The PDK used here is IHP SG13G2 with a modified .lib file: the timing, capacitance and power values were changed, while the .lef, .gds and wire RC files are unchanged. All results below are for the modified .lib, and differ from what the original PDK gives.

### src/rtl/cpu_rd_pkg.sv
// Shared types and constants for the Z80 read sequencer.
package cpu_rd_pkg;
  typedef enum logic [1:0] {IDLE, WAIT, HOLD} state_e;

  localparam int NREQ_DEF    = 7;
  localparam int WBITS_DEF   = 4;
  localparam int TIMEOUT_DEF = 64;

  localparam logic [7:0] FLOAT_BYTE = 8'hFF;
  localparam logic [7:0] RESET_BYTE = 8'h00;

  localparam int REQ_ROM     = 0;
  localparam int REQ_PORTCON = 1;
  localparam int REQ_RAM     = 2;
  localparam int REQ_LED     = 3;
  localparam int REQ_IOBYTE  = 4;
  localparam int REQ_USBRXD  = 5;
  localparam int REQ_USBSTAT = 6;
endpackage

### src/rtl/cpu_rd_prio_enc.sv
// Lowest-set-bit priority encoder: one-hot grant plus binary index.
module cpu_rd_prio_enc #(
  parameter int N  = 7,
  parameter int IW = (N > 1) ? $clog2(N) : 1
) (
  input  logic [N-1:0]  req,
  output logic [N-1:0]  onehot,
  output logic [IW-1:0] idx,
  output logic          any
);
  // Scan from the top so the lowest set bit is the final writer.
  always_comb begin
    onehot = '0;
    idx    = '0;
    for (int i = N - 1; i >= 0; i--) begin
      if (req[i]) begin
        onehot    = '0;
        onehot[i] = 1'b1;
        idx       = IW'(i);
      end
    end
  end

  assign any = |req;
endmodule

### src/rtl/cpu_read_sequencer.sv
// Z80 read-cycle sequencer: fixed-priority grant, wait-state insertion, registered DI.
// Optional WAIT timeout abort enabled by defining SEQ_TIMEOUT_EN.
module cpu_read_sequencer
  import cpu_rd_pkg::*;
#(
  parameter int NREQ    = NREQ_DEF,
  parameter int WBITS   = WBITS_DEF,
  parameter int TIMEOUT = TIMEOUT_DEF
) (
  input  logic                  pll0_250MHz,
  input  logic                  n_reset,
  input  logic                  cpu_rd_n,
  input  logic [NREQ-1:0]       req,
  input  logic [NREQ*WBITS-1:0] wait_cfg,
  input  logic [NREQ-1:0]       dev_ready,
  input  logic [NREQ*8-1:0]     dev_data,
  output logic [NREQ-1:0]       grant,
  output logic                  cpu_wait_n,
  output logic [7:0]            cpu_di,
  output logic                  busy
`ifdef SEQ_TIMEOUT_EN
  ,
  output logic                  timeout
`endif
);
  localparam int IW = (NREQ > 1) ? $clog2(NREQ) : 1;

  state_e              state_q, state_d;
  logic [NREQ-1:0]     grant_q, grant_d;
  logic [IW-1:0]       gidx_q, gidx_d;
  logic [WBITS-1:0]    cnt_q, cnt_d;
  logic                wait_n_q, wait_n_d;
  logic [7:0]          di_q, di_d;

  logic [NREQ-1:0][WBITS-1:0] wcfg_a;
  logic [NREQ-1:0][7:0]       data_a;
  logic [NREQ-1:0]            enc_onehot;
  logic [IW-1:0]              enc_idx;
  logic                       enc_any;
  logic                       tmo_hit;

  assign wcfg_a = wait_cfg;
  assign data_a = dev_data;

  cpu_rd_prio_enc #(.N(NREQ), .IW(IW)) u_enc (
    .req    (req),
    .onehot (enc_onehot),
    .idx    (enc_idx),
    .any    (enc_any)
  );

`ifdef SEQ_TIMEOUT_EN
  localparam int TW = $clog2(TIMEOUT + 1);
  logic [TW-1:0] tcnt_q;
  logic          tmo_q;

  // tcnt_q equals the number of WAIT edges already taken; abort on the TIMEOUT-th.
  assign tmo_hit = (state_q == WAIT) && !cpu_rd_n && (tcnt_q == TW'(TIMEOUT - 1));

  always_ff @(posedge pll0_250MHz or negedge n_reset) begin
    if (!n_reset) begin
      tcnt_q <= '0;
      tmo_q  <= 1'b0;
    end else if (state_q == IDLE && state_d == WAIT) begin
      tcnt_q <= '0;
      tmo_q  <= 1'b0;
    end else if (state_q == WAIT) begin
      tcnt_q <= tcnt_q + 1'b1;
      if (tmo_hit) tmo_q <= 1'b1;
    end
  end

  assign timeout = tmo_q;
`else
  logic unused_tmo_cfg;
  assign unused_tmo_cfg = (TIMEOUT > 0);
  assign tmo_hit        = 1'b0;
`endif

  always_ff @(posedge pll0_250MHz or negedge n_reset) begin
    if (!n_reset) begin
      state_q  <= IDLE;
      grant_q  <= '0;
      gidx_q   <= '0;
      cnt_q    <= '0;
      wait_n_q <= 1'b1;
      di_q     <= RESET_BYTE;
    end else begin
      state_q  <= state_d;
      grant_q  <= grant_d;
      gidx_q   <= gidx_d;
      cnt_q    <= cnt_d;
      wait_n_q <= wait_n_d;
      di_q     <= di_d;
    end
  end

  always_comb begin
    state_d  = state_q;
    grant_d  = grant_q;
    gidx_d   = gidx_q;
    cnt_d    = cnt_q;
    wait_n_d = wait_n_q;
    di_d     = di_q;
    unique case (state_q)
      IDLE: begin
        if (!cpu_rd_n) begin
          if (enc_any) begin
            grant_d  = enc_onehot;
            gidx_d   = enc_idx;
            cnt_d    = wcfg_a[enc_idx];
            wait_n_d = 1'b0;
            state_d  = WAIT;
          end else begin
            di_d    = FLOAT_BYTE;
            state_d = HOLD;
          end
        end
      end
      WAIT: begin
        if (cpu_rd_n) begin
          grant_d  = '0;
          wait_n_d = 1'b1;
          state_d  = IDLE;
        end else if (tmo_hit) begin
          di_d     = FLOAT_BYTE;
          wait_n_d = 1'b1;
          state_d  = HOLD;
        end else if (cnt_q != '0) begin
          cnt_d = cnt_q - 1'b1;
        end else if (dev_ready[gidx_q]) begin
          di_d     = data_a[gidx_q];
          wait_n_d = 1'b1;
          state_d  = HOLD;
        end
      end
      HOLD: begin
        if (cpu_rd_n) begin
          grant_d = '0;
          state_d = IDLE;
        end
      end
      default: begin
        grant_d  = '0;
        wait_n_d = 1'b1;
        state_d  = IDLE;
      end
    endcase
  end

  assign grant      = grant_q;
  assign cpu_wait_n = wait_n_q;
  assign cpu_di     = di_q;
  assign busy       = (state_q != IDLE);
endmodule

### config.mk
export PLATFORM = ihp-sg13g2
export DESIGN_NAME = cpu_read_sequencer
export DESIGN_NICKNAME = d
export VERILOG_FILES = /design/src/rtl/cpu_rd_pkg.sv /design/src/rtl/cpu_rd_prio_enc.sv /design/src/rtl/cpu_read_sequencer.sv
export SDC_FILE = /design/constraint.sdc
export NUM_CORES = 1
export LEC_CHECK = 0
export BUFFER_PORTS_ARGS = -buffer_cell sg13g2_buf_2
export CORE_AREA = 18 18 114 117
export CTS_BUF_LIST = sg13g2_buf_4 sg13g2_buf_8
export DETAILED_ROUTE_END_ITERATION = 10
export DIE_AREA = 0 0 132 135
export LIB_FILES = /design/modified/sg13g2_stdcell_typ_1p20V_25C.lib
export PLACE_DENSITY = 0.84
export SKIP_CTS_REPAIR_TIMING = 1
export SYNTH_ARGS = -nofsm -noshare
export SYNTH_HDL_FRONTEND = slang
export SYNTH_SLANG_ARGS = --single-unit
### constraint.sdc
create_clock -name pll0_250MHz -period 1.3 [get_ports pll0_250MHz]
set_input_delay 0.26 -clock pll0_250MHz [delete_from_list [all_inputs] [get_ports pll0_250MHz]]
set_output_delay 0.26 -clock pll0_250MHz [all_outputs]
set_load 0.02 [all_outputs]
### ihp-sg13g2_excerpts/config.mk
# Some lines of ihp-sg13g2/config.mk
# A value set with ?= is a default, which the design's own settings replace.
export DONT_USE_CELLS += \
sg13g2_lgcp_1 \
sg13g2_sighold \
sg13g2_slgcp_1 \
sg13g2_dfrbp_2
export MIN_ROUTING_LAYER    ?= Metal2
export MAX_ROUTING_LAYER    ?= Metal5
### ihp-sg13g2_excerpts/tech.lef
# Some lines of ihp-sg13g2/lef/sg13g2_tech.lef
LAYER Metal2
  TYPE ROUTING ;
  DIRECTION VERTICAL ;
  PITCH 0.48 ;
  WIDTH 0.20 ;
END Metal2
LAYER Metal3
  TYPE ROUTING ;
  DIRECTION HORIZONTAL ;
  PITCH 0.42 ;
  WIDTH 0.20 ;
END Metal3
LAYER Metal4
  TYPE ROUTING ;
  DIRECTION VERTICAL ;
  PITCH 0.48 ;
  WIDTH 0.20 ;
END Metal4
LAYER Metal5
  TYPE ROUTING ;
  DIRECTION HORIZONTAL ;
  PITCH 0.42 ;
  WIDTH 0.20 ;
END Metal5
# Some lines of ihp-sg13g2/lef/sg13g2_stdcell.lef
SITE CoreSite
  CLASS CORE ;
  SIZE 0.48 BY 3.78 ;
END CoreSite
### ihp-sg13g2_excerpts/setRC.tcl
# Some lines of ihp-sg13g2/setRC.tcl
# kohm/um and pF/um, for estimates until the routed wires are extracted.
set_layer_rc -layer Metal2 -resistance 2.53519E-03 -capacitance 1.69121E-04
set_layer_rc -layer Metal3 -resistance 1.54329E-03 -capacitance 1.82832E-04
set_layer_rc -layer Metal4 -resistance 6.31424E-04 -capacitance 1.66454E-04
set_layer_rc -layer Metal5 -resistance 6.84051E-04 -capacitance 8.57431E-05
set_wire_rc -signal -resistance 2.07259E-03 -capacitance 1.73072E-04
set_wire_rc -clock -resistance 2.48603E-03 -capacitance 1.44812E-04
### ihp-sg13g2_excerpts/modified/cells.lib
/* modified .lib (not the original values) */
/* An excerpt, not the whole library; the values are the modified ones that the flow read. Cells:
   for some kinds of gate, the type with the most instances after synthesis. It also covers part of
   the worst setup path after synthesis. Some of that path's arcs have their delay table, with only
   the index points near the path's slews and loads. Of an arc's conditions, only those that set its
   delay on the path are kept. The other tables are samples, cut to their first index points. Other
   cells, attributes and tables are omitted. */
/* /design/modified/sg13g2_stdcell_typ_1p20V_25C.lib (modified) */
library (sg13g2_stdcell_typ_1p20V_25C) {
  delay_model : table_lookup;
  capacitive_load_unit (1,pf);
  leakage_power_unit : "1pW";
  time_unit : "1ns";
  voltage_unit : "1V";
  nom_voltage : 1.2;
  power_lut_template (POWER_7x7ds1) {
    variable_1 : input_transition_time;
    variable_2 : total_output_net_capacitance;
  }
  lu_table_template (TIMING_DELAY_7x7ds1) {
    variable_1 : input_net_transition;
    variable_2 : total_output_net_capacitance;
  }
  power_lut_template (passive_POWER_7x1ds1) {
    variable_1 : input_transition_time;
  }
  cell (sg13g2_a221oi_1) {
    area : 14.5152;
    pin (Y) {
      direction : "output";
      function : "!((A1*A2)+(B1*B2)+C1)";
      timing () {
        related_pin : "B2";
        timing_sense : negative_unate;
        timing_type : combinational;
        when : "(A1 * !A2 * B1 * !C1)";
        cell_rise (TIMING_DELAY_7x7ds1) {
          index_1 ("0.0186, 0.0966");
          index_2 ("0.001, 0.0234");
          values ( \
            "0.11485, 0.328383", \
            "0.145806, 0.361221" \
          );
        }
      }
    }
    pin (A1) {
      direction : "input";
      capacitance : 0.0025809;
    }
    pin (A2) {
      direction : "input";
      capacitance : 0.00261215;
    }
    pin (B1) {
      direction : "input";
      capacitance : 0.00254434;
    }
    pin (B2) {
      direction : "input";
      capacitance : 0.00262791;
    }
    pin (C1) {
      direction : "input";
      capacitance : 0.00248463;
    }
  }
  cell (sg13g2_a22oi_1) {
    area : 10.8486;
    cell_leakage_power : 95.8169;
    pin (Y) {
      direction : "output";
      function : "!((A1*A2)+(B1*B2))";
      internal_power () {
        related_pin : "B2";
        rise_power (POWER_7x7ds1) {
          index_1 ("0.0186, 0.0966");
          index_2 ("0.001, 0.0234");
          values ( \
            "0.00211273, 0.00231223", \
            "0.00189653, 0.00212761" \
          );
        }
      }
    }
    pin (A1) {
      direction : "input";
      capacitance : 0.00270014;
    }
    pin (A2) {
      direction : "input";
      capacitance : 0.00269325;
    }
    pin (B1) {
      direction : "input";
      capacitance : 0.00264295;
    }
    pin (B2) {
      direction : "input";
      capacitance : 0.00262339;
    }
  }
  cell (sg13g2_and2_1) {
    area : 9.072;
    cell_leakage_power : 66.0528;
    pin (X) {
      direction : "output";
      function : "(A*B)";
      timing () {
        related_pin : "A";
        timing_sense : positive_unate;
        timing_type : combinational;
        cell_rise (TIMING_DELAY_7x7ds1) {
          index_1 ("0.0186, 0.0966");
          index_2 ("0.001, 0.0234, 0.039");
          values ( \
            "0.0483972, 0.0986099, 0.130513", \
            "0.0718957, 0.122819, 0.154667" \
          );
        }
      }
    }
    pin (A) {
      direction : "input";
      capacitance : 0.00211032;
    }
    pin (B) {
      direction : "input";
      capacitance : 0.00210498;
    }
  }
  cell (sg13g2_buf_8) {
    area : 23.5872;
    cell_leakage_power : 505.664;
    pin (X) {
      direction : "output";
      function : "A";
      timing () {
        related_pin : "A";
        timing_sense : positive_unate;
        timing_type : combinational;
        cell_rise (TIMING_DELAY_7x7ds1) {
          index_1 ("0.0186, 0.0966, 0.174");
          index_2 ("0.001, 0.1872, 0.312");
          values ( \
            "0.0486072, 0.111979, 0.150143", \
            "0.0815003, 0.145895, 0.183929", \
            "0.1029, 0.169003, 0.206956" \
          );
        }
      }
    }
    pin (A) {
      direction : "input";
      capacitance : 0.00659565;
    }
  }
  cell (sg13g2_dfrbpq_1) {
    area : 48.9888;
    cell_leakage_power : 484.99;
    pin (Q) {
      direction : "output";
      function : "IQ";
      timing () {
        related_pin : "CLK";
        timing_sense : non_unate;
        timing_type : rising_edge;
        cell_rise (TIMING_DELAY_7x7ds1) {
          index_1 ("0.0186, 0.0966");
          index_2 ("0.001, 0.0234, 0.039");
          values ( \
            "0.161001, 0.228203, 0.272818", \
            "0.199699, 0.267493, 0.312228" \
          );
        }
      }
    }
    pin (CLK) {
      direction : "input";
      capacitance : 0.00279738;
      internal_power () {
        rise_power (passive_POWER_7x1ds1) {
          index_1 ("0.0186, 0.0966, 0.174");
          values ( \
            "0.00706995, 0.00682272, 0.00683962" \
          );
        }
      }
    }
    pin (D) {
      direction : "input";
      capacitance : 0.00143382;
    }
    pin (RESET_B) {
      direction : "input";
      capacitance : 0.00513753;
    }
    ff (IQ,IQN) {
      clear : "RESET_B'";
      clocked_on : "CLK";
      next_state : "D";
    }
  }
  cell (sg13g2_inv_1) {
    area : 5.4432;
    cell_leakage_power : 30.2415;
    pin (Y) {
      direction : "output";
      function : "!(A)";
      timing () {
        related_pin : "A";
        timing_sense : negative_unate;
        timing_type : combinational;
        cell_rise (TIMING_DELAY_7x7ds1) {
          index_1 ("0.0186, 0.0966, 0.174");
          index_2 ("0.001, 0.0234, 0.039");
          values ( \
            "0.0135727, 0.056032, 0.0845704", \
            "0.02629, 0.0840701, 0.113746", \
            "0.0326431, 0.10628, 0.139416" \
          );
        }
      }
    }
    pin (A) {
      direction : "input";
      capacitance : 0.00295347;
    }
  }
  cell (sg13g2_mux2_1) {
    area : 18.144;
    cell_leakage_power : 204.461;
    pin (X) {
      direction : "output";
      function : "(!S*A0)+(S*A1)";
      internal_power () {
        related_pin : "S";
        rise_power (POWER_7x7ds1) {
          index_1 ("0.0186, 0.0966, 0.174");
          index_2 ("0.001, 0.0234");
          values ( \
            "0.00998445, 0.0104031", \
            "0.00988397, 0.0102814", \
            "0.00984965, 0.0101692" \
          );
        }
      }
    }
    pin (A0) {
      direction : "input";
      capacitance : 0.00305861;
    }
    pin (A1) {
      direction : "input";
      capacitance : 0.00317307;
    }
    pin (S) {
      direction : "input";
      capacitance : 0.00555534;
    }
  }
  cell (sg13g2_mux2_2) {
    area : 19.9584;
    pin (X) {
      direction : "output";
      function : "(!S*A0)+(S*A1)";
      timing () {
        related_pin : "S";
        timing_sense : negative_unate;
        timing_type : combinational;
        when : "(A0 * !A1)";
        cell_fall (TIMING_DELAY_7x7ds1) {
          index_1 ("0.0186, 0.0966");
          index_2 ("0.001, 0.0468");
          values ( \
            "0.153562, 0.229012", \
            "0.185584, 0.261276" \
          );
        }
      }
    }
    pin (A0) {
      direction : "input";
      capacitance : 0.00304929;
    }
    pin (A1) {
      direction : "input";
      capacitance : 0.0031628;
    }
    pin (S) {
      direction : "input";
      capacitance : 0.0055464;
    }
  }
  cell (sg13g2_nand2_1) {
    area : 7.2576;
    cell_leakage_power : 38.1854;
    pin (Y) {
      direction : "output";
      function : "!(A*B)";
      timing () {
        related_pin : "A";
        timing_sense : negative_unate;
        timing_type : combinational;
        cell_rise (TIMING_DELAY_7x7ds1) {
          index_1 ("0.0186, 0.0966");
          index_2 ("0.001, 0.0234");
          values ( \
            "0.0249898, 0.0955463", \
            "0.0480762, 0.142464" \
          );
        }
      }
    }
    pin (A) {
      direction : "input";
      capacitance : 0.00222217;
    }
    pin (B) {
      direction : "input";
      capacitance : 0.00229315;
    }
  }
  cell (sg13g2_nor2_1) {
    area : 7.2576;
    cell_leakage_power : 43.1202;
    pin (Y) {
      direction : "output";
      function : "!(A+B)";
    }
    pin (A) {
      direction : "input";
      capacitance : 0.00258458;
    }
    pin (B) {
      direction : "input";
      capacitance : 0.0024812;
    }
  }
  cell (sg13g2_nor2b_2) {
    area : 12.7008;
    pin (Y) {
      direction : "output";
      function : "!(A+!B_N)";
      timing () {
        related_pin : "B_N";
        timing_sense : positive_unate;
        timing_type : combinational;
        cell_rise (TIMING_DELAY_7x7ds1) {
          index_1 ("0.174, 0.3294, 0.6408");
          index_2 ("0.001, 0.0468");
          values ( \
            "0.151758, 0.297638", \
            "0.191419, 0.339009", \
            "0.246296, 0.398702" \
          );
        }
      }
    }
    pin (A) {
      direction : "input";
      capacitance : 0.0048209;
    }
    pin (B_N) {
      direction : "input";
      capacitance : 0.0022784;
    }
  }
  cell (sg13g2_o21ai_1) {
    area : 9.072;
    cell_leakage_power : 62.0536;
    pin (Y) {
      direction : "output";
      function : "!((A1+A2)*B1)";
      timing () {
        related_pin : "A2";
        timing_sense : negative_unate;
        timing_type : combinational;
        cell_fall (TIMING_DELAY_7x7ds1) {
          index_1 ("0.0186, 0.0966, 0.174");
          index_2 ("0.001, 0.0234");
          values ( \
            "0.0255596, 0.0868874", \
            "0.0406676, 0.109682", \
            "0.0489263, 0.128474" \
          );
        }
      }
    }
    pin (A1) {
      direction : "input";
      capacitance : 0.00313554;
    }
    pin (A2) {
      direction : "input";
      capacitance : 0.00310676;
    }
    pin (B1) {
      direction : "input";
      capacitance : 0.00298496;
    }
  }
  cell (sg13g2_or3_1) {
    area : 12.7008;
    pin (X) {
      direction : "output";
      function : "(A+B+C)";
      timing () {
        related_pin : "B";
        timing_sense : positive_unate;
        timing_type : combinational;
        cell_rise (TIMING_DELAY_7x7ds1) {
          index_1 ("0.0186, 0.0966, 0.174, 0.3294");
          index_2 ("0.001, 0.0234");
          values ( \
            "0.0613208, 0.127366", \
            "0.0998366, 0.166499", \
            "0.125261, 0.193191", \
            "0.162218, 0.232459" \
          );
        }
      }
    }
    pin (A) {
      direction : "input";
      capacitance : 0.00293148;
    }
    pin (B) {
      direction : "input";
      capacitance : 0.00285622;
    }
    pin (C) {
      direction : "input";
      capacitance : 0.00271548;
    }
  }
  cell (sg13g2_or4_2) {
    area : 16.3296;
    cell_leakage_power : 136.068;
    pin (X) {
      direction : "output";
      function : "(A+B+C+D)";
    }
    pin (A) {
      direction : "input";
      capacitance : 0.00290175;
    }
    pin (B) {
      direction : "input";
      capacitance : 0.0028195;
    }
    pin (C) {
      direction : "input";
      capacitance : 0.00278375;
    }
    pin (D) {
      direction : "input";
      capacitance : 0.00268721;
    }
  }
}
Results with the modified .lib:
## Cells and area after synthesis, for the excerpt's cell types

Cells by type:

| cell type | count | total area (um2) |
|---|---|---|
| dfrbpq_1 | 25 | 1,224.7 |
| nor2_1 | 22 | 159.7 |
| a22oi_1 | 18 | 195.3 |
| inv_1 | 18 | 98.0 |
| o21ai_1 | 17 | 154.2 |
| nand2_1 | 14 | 101.6 |
| mux2_1 | 13 | 235.9 |
| a221oi_1 | 6 | 87.1 |
| buf_8 | 5 | 117.9 |
| mux2_2 | 2 | 39.9 |
| and2_1 | 2 | 18.1 |
| or4_2 | 1 | 16.3 |
| nor2b_2 | 1 | 12.7 |
| or3_1 | 1 | 12.7 |
| types not in the excerpt (19) | 78 | 1,106.8 |
| total | 223 | 3,580.9 |

## Cell delays on the worst setup path before layout

No wires, ideal clock.

| start of the path | value |
|---|---|
| kind | input to register |
| arrival at the input port | 0.2600 ns |

Arc by arc:

| cell type | pins | edge in and out | input slew (ns) | load capacitance (pF) | arc delay (ns) |
|---|---|---|---|---|---|
| buf_8 | A to X | fall to fall | 0.0000 | 0.0210 | 0.0532 |
| nor4_2 | A to Y | fall to rise | 0.0199 | 0.0145 | 0.2064 |
| nor2b_2 | B_N to Y | rise to rise | 0.1943 | 0.0067 | 0.1751 |
| buf_8 | A to X | rise to rise | 0.0533 | 0.0378 | 0.0758 |
| mux2_2 | S to X | rise to fall | 0.0292 | 0.0026 | 0.1605 |
| a221oi_1 | B2 to Y | fall to rise | 0.0343 | 0.0029 | 0.1392 |
| or3_1 | B to X | rise to rise | 0.1141 | 0.0033 | 0.1124 |
| o21ai_1 | A2 to Y | rise to fall | 0.0279 | 0.0014 | 0.0286 |

| end of the path | value |
|---|---|
| arrival time | 1.2113 ns |
| data required time | 1.1782 ns |
| slack | -0.0331 ns |

Results with the modified .lib:
==> key figures <==
Setup path
  – Crit Reg-Reg Startpoint: gidx_q[1]$_DFFE_PN0P_
  – Startpoint Class: flop
  – Worst R2R Path Depth: 6
  – WS Path Type: flop to flop
  – Cell chain of the critical path: mux2_1 -> a221oi_1 -> nor3_2 -> a21o_1 -> nand2_2 -> a22oi_1
  – CP Capture Type: flop
  – R2R Path End: cpu_di[3]$_DFFE_PN0P_
  – Max FO, Critical Path: 8
  – CP max-delay cell: a221oi_1
  – Flop-to-flop setup slack: 0.10 ns
  – WP data required: 1.31 ns
  – Worst EP arrival: 1.21 ns
  – CP max stage delay: 0.26 ns

Die
  – I/O pin count: 118
  – Die area: 17800 um2
  – N_taps: 0
  – Die span in y: 135 um
  – Core Region: 9030 um2
  – # rows: 25
  – Die W: 132 um
  – Starting Density: 39.7%

Place
  – Placed insts: 366
  – Port bufs: 117
  – Gpl congestion: 0.539
  – Place WS: -0.0192 ns
  – HPWL Detailed: 8.75 mm

Yosys
  – Post-synth top area cell: dfrbpq_1
  – Top post-synthesis cells by area: dfrbpq_1 34%, mux4_1 12%, mux2_1 6.6%, a22oi_1 5.5%, nor2_1 4.5%
  – Synthesized area: 3580 um2
  – Most common cell in the netlist: dfrbpq_1
  – Post-synthesis mux area share: 19.4%
  – Syn nets: 324
  – Synth warnings: 1
  – #FFs+latches synth: 25
  – Post-synthesis cell type count: 33
  – Post-synthesis sequential area ratio: 34.2%
  – Compound-gate portion of the synthesized area: 19.1%
  – Cells after synthesis: 223
  – Area share of and/or/nand/nor cells after synthesis: 19.2%
  – Largest family of logic cells by synthesized area: multiplexers
  – Synth Flop Type: dfrbpq_1
  – Avg Inst Size Synth: 16.1 um2
  – Top cell type's share of synthesized area: 34.2%
  – Post-synth top cells: 25 x dfrbpq_1, 22 x nor2_1, 18 x a22oi_1, 18 x inv_1, 17 x o21ai_1
  – XOR/XNOR Fraction of Synth Area: 0%

STA
  – Slew HR: 85.9%
  – Setup violators final: 0
  – Max-fanout violation count: 0
  – Final Critical Period: 1.20 ns
  – Setup tns final: 0 ns
  – Hold Worst Slack: 0.251 ns
  – Max Clock Freq: 836 MHz
  – Post-route clock period utilization: 92.0%
  – RSZ-0062 raised after global routing: false
  – Worst-Margin Slew: 0.353 ns
  – Fin. Hold Viols: 0
  – PnR worst setup slack: 0.104 ns
  – Pins Over Slew Limit: 0
  – Skew final: 0.00308 ns

Cells and area
  – Ratio of cells with drive above 1 in the final layout: 35.8%
  – Antenna cells: 0
  – Layout Cells excl Fill: 374
  – Area Growth Syn to Fin: 35.0%
  – Core Util, Final: 53.5%
  – Final #Nets: 474

Clock network
  – Clock root buffer: buf_4
  – CTS tree: built
  – Insertion delay to the later sink of the worst-skew pair: 0.16 ns
  – Clock Sinks: 25
  – Cts bufs inserted: 5
  – Worst-path clk slew: 0.04 ns
  – H-Tree Depth: 2
  – Clk buf depth: 2

Route
  – Wl on Metal2: 6.03 mm
  – Initial drt markers: 229
  – WL per Instance: 26.5 um
  – DRT antenna net count: 0
  – DR pass1 iterations: 4
  – Routed vias/inst: 5.85
  – Routed wire length: 9.92 mm
  – Vias: 2187
  – Metal3 WL: 3.55 mm
  – DR WL Metal4: 340 um
  – Residual DRC: 0

Power
  – PD cells: 427 nW/um2
  – LEAKAGE: 249 nW
  – Peak VDD IR: 0.00741 V

Worst hold path
  – Worst hold start: cpu_rd_n
  – Worst Hold Path EP: state_q[1]$_DFFE_PN0P_
  – Worst Hold Class: input pin to flop
  – Hold depth: 2

Global route
  – First-pass GRT wire length: 14.9 mm
  – Grt ovf: 0
  – All-Layer GR Usage: 7.40%
  – Initial antenna violation count: 0
  – Largest net degree at the start of global routing: 9
  – Vias in the first global route: 2228

Run status
  – Status: completed

Flow run
  – Max Cap Viol: 0
how the worst max path moves through the flow:
| stage | start | endpoint | depth (start not counted) |
|---|---|---|---|
| floorplan | req[0] | cnt_q[0]$_DFFE_PN0P_ | 8 |
| global placement | req[3] | cnt_q[3]$_DFFE_PN0P_ | 8 |
| detailed placement | req[3] | cnt_q[0]$_DFFE_PN0P_ | 7 |
| CTS | gidx_q[0]$_DFFE_PN0P_ | cpu_di[2]$_DFFE_PN0P_ | 6 |
| global route | req[3] | cpu_di[3]$_DFFE_PN0P_ | 8 |
| finish | gidx_q[1]$_DFFE_PN0P_ | cpu_di[3]$_DFFE_PN0P_ | 6 |
cells by family after synthesis:
group	count (synthesis)
buf+inv	31
flops	25
compound gates	65
mux	26
simple gates	76
cell usage in the layout (no fill, tap or decap), types with 2 or more instances in the layout:
master	synthesis	final
buf_4	2	5
nor4_1	3	3
inv_1	18	21
a221oi_1	6	6
nand2_1	14	14
nor4_2	2	2
buf_1	5	38
mux4_1	11	11
buf_2	1	118
nor3_1	12	11
o21ai_1	17	17
mux2_1	13	13
and2_1	2	2
mux2_2	2	2
a22oi_1	18	18
nand3_1	3	3
nor2b_1	3	3
a21o_1	7	7
nand3b_1	2	2
a21oi_1	16	16
nor2_1	22	22
dfrbpq_1	25	24
nand2b_1	5	5
per-stage QoR:
stage / power (mW) / cell area (um2)
after floorplan: 1.41 / 3580
after global placement: 1.72 / 4740
after detailed placement: 1.75 / 4740
after CTS: 2.08 / 4820
after global routing: 2.20 / 4830
final: 2.07 / 4830
worst max-delay path, delay by kind of cell (launching register included):
family | cells | cell delay, ns
compound gates | 3 | 0.51
flops | 1 | 0.21
simple gates | 2 | 0.17
mux | 1 | 0.16
registers in the layout, indices dropped and copies added, names as in the netlist:
| register | cells |
|---|---|
| grant | 7 |
| cpu_di | 8 |
| cnt_q | 4 |
| state_q | 2 |
| gidx_q | 3 |
| cpu_wait_n | 1 |
per-layer routing:
layer | up-vias | GRT usage, % | share of wire (%)
Metal1 | 1158 | - | -
Metal3 | 59 | 9.45 | 36
Metal5 | - | 0 | 0
Metal2 | 970 | 21.8 | 61
Metal4 | 0 | 0.246 | 3.4
where the power goes:
part	switching, mW	internal, mW
combinational	0.408	0.456
clock	0.159	0.167
sequential	0.0736	0.802
total	0.641	1.42
cell type report:
cell class              instances  area, um2
inverters                      18       98.0
flip-flops and latches         25       1230
multi-input cells             167       2070
clock inverters                 3       16.3
repair buffers                156       1350
fillers                       521       4190
clock buffers                   5       72.6
No activity file was read; power rests on OpenSTA's default activity.
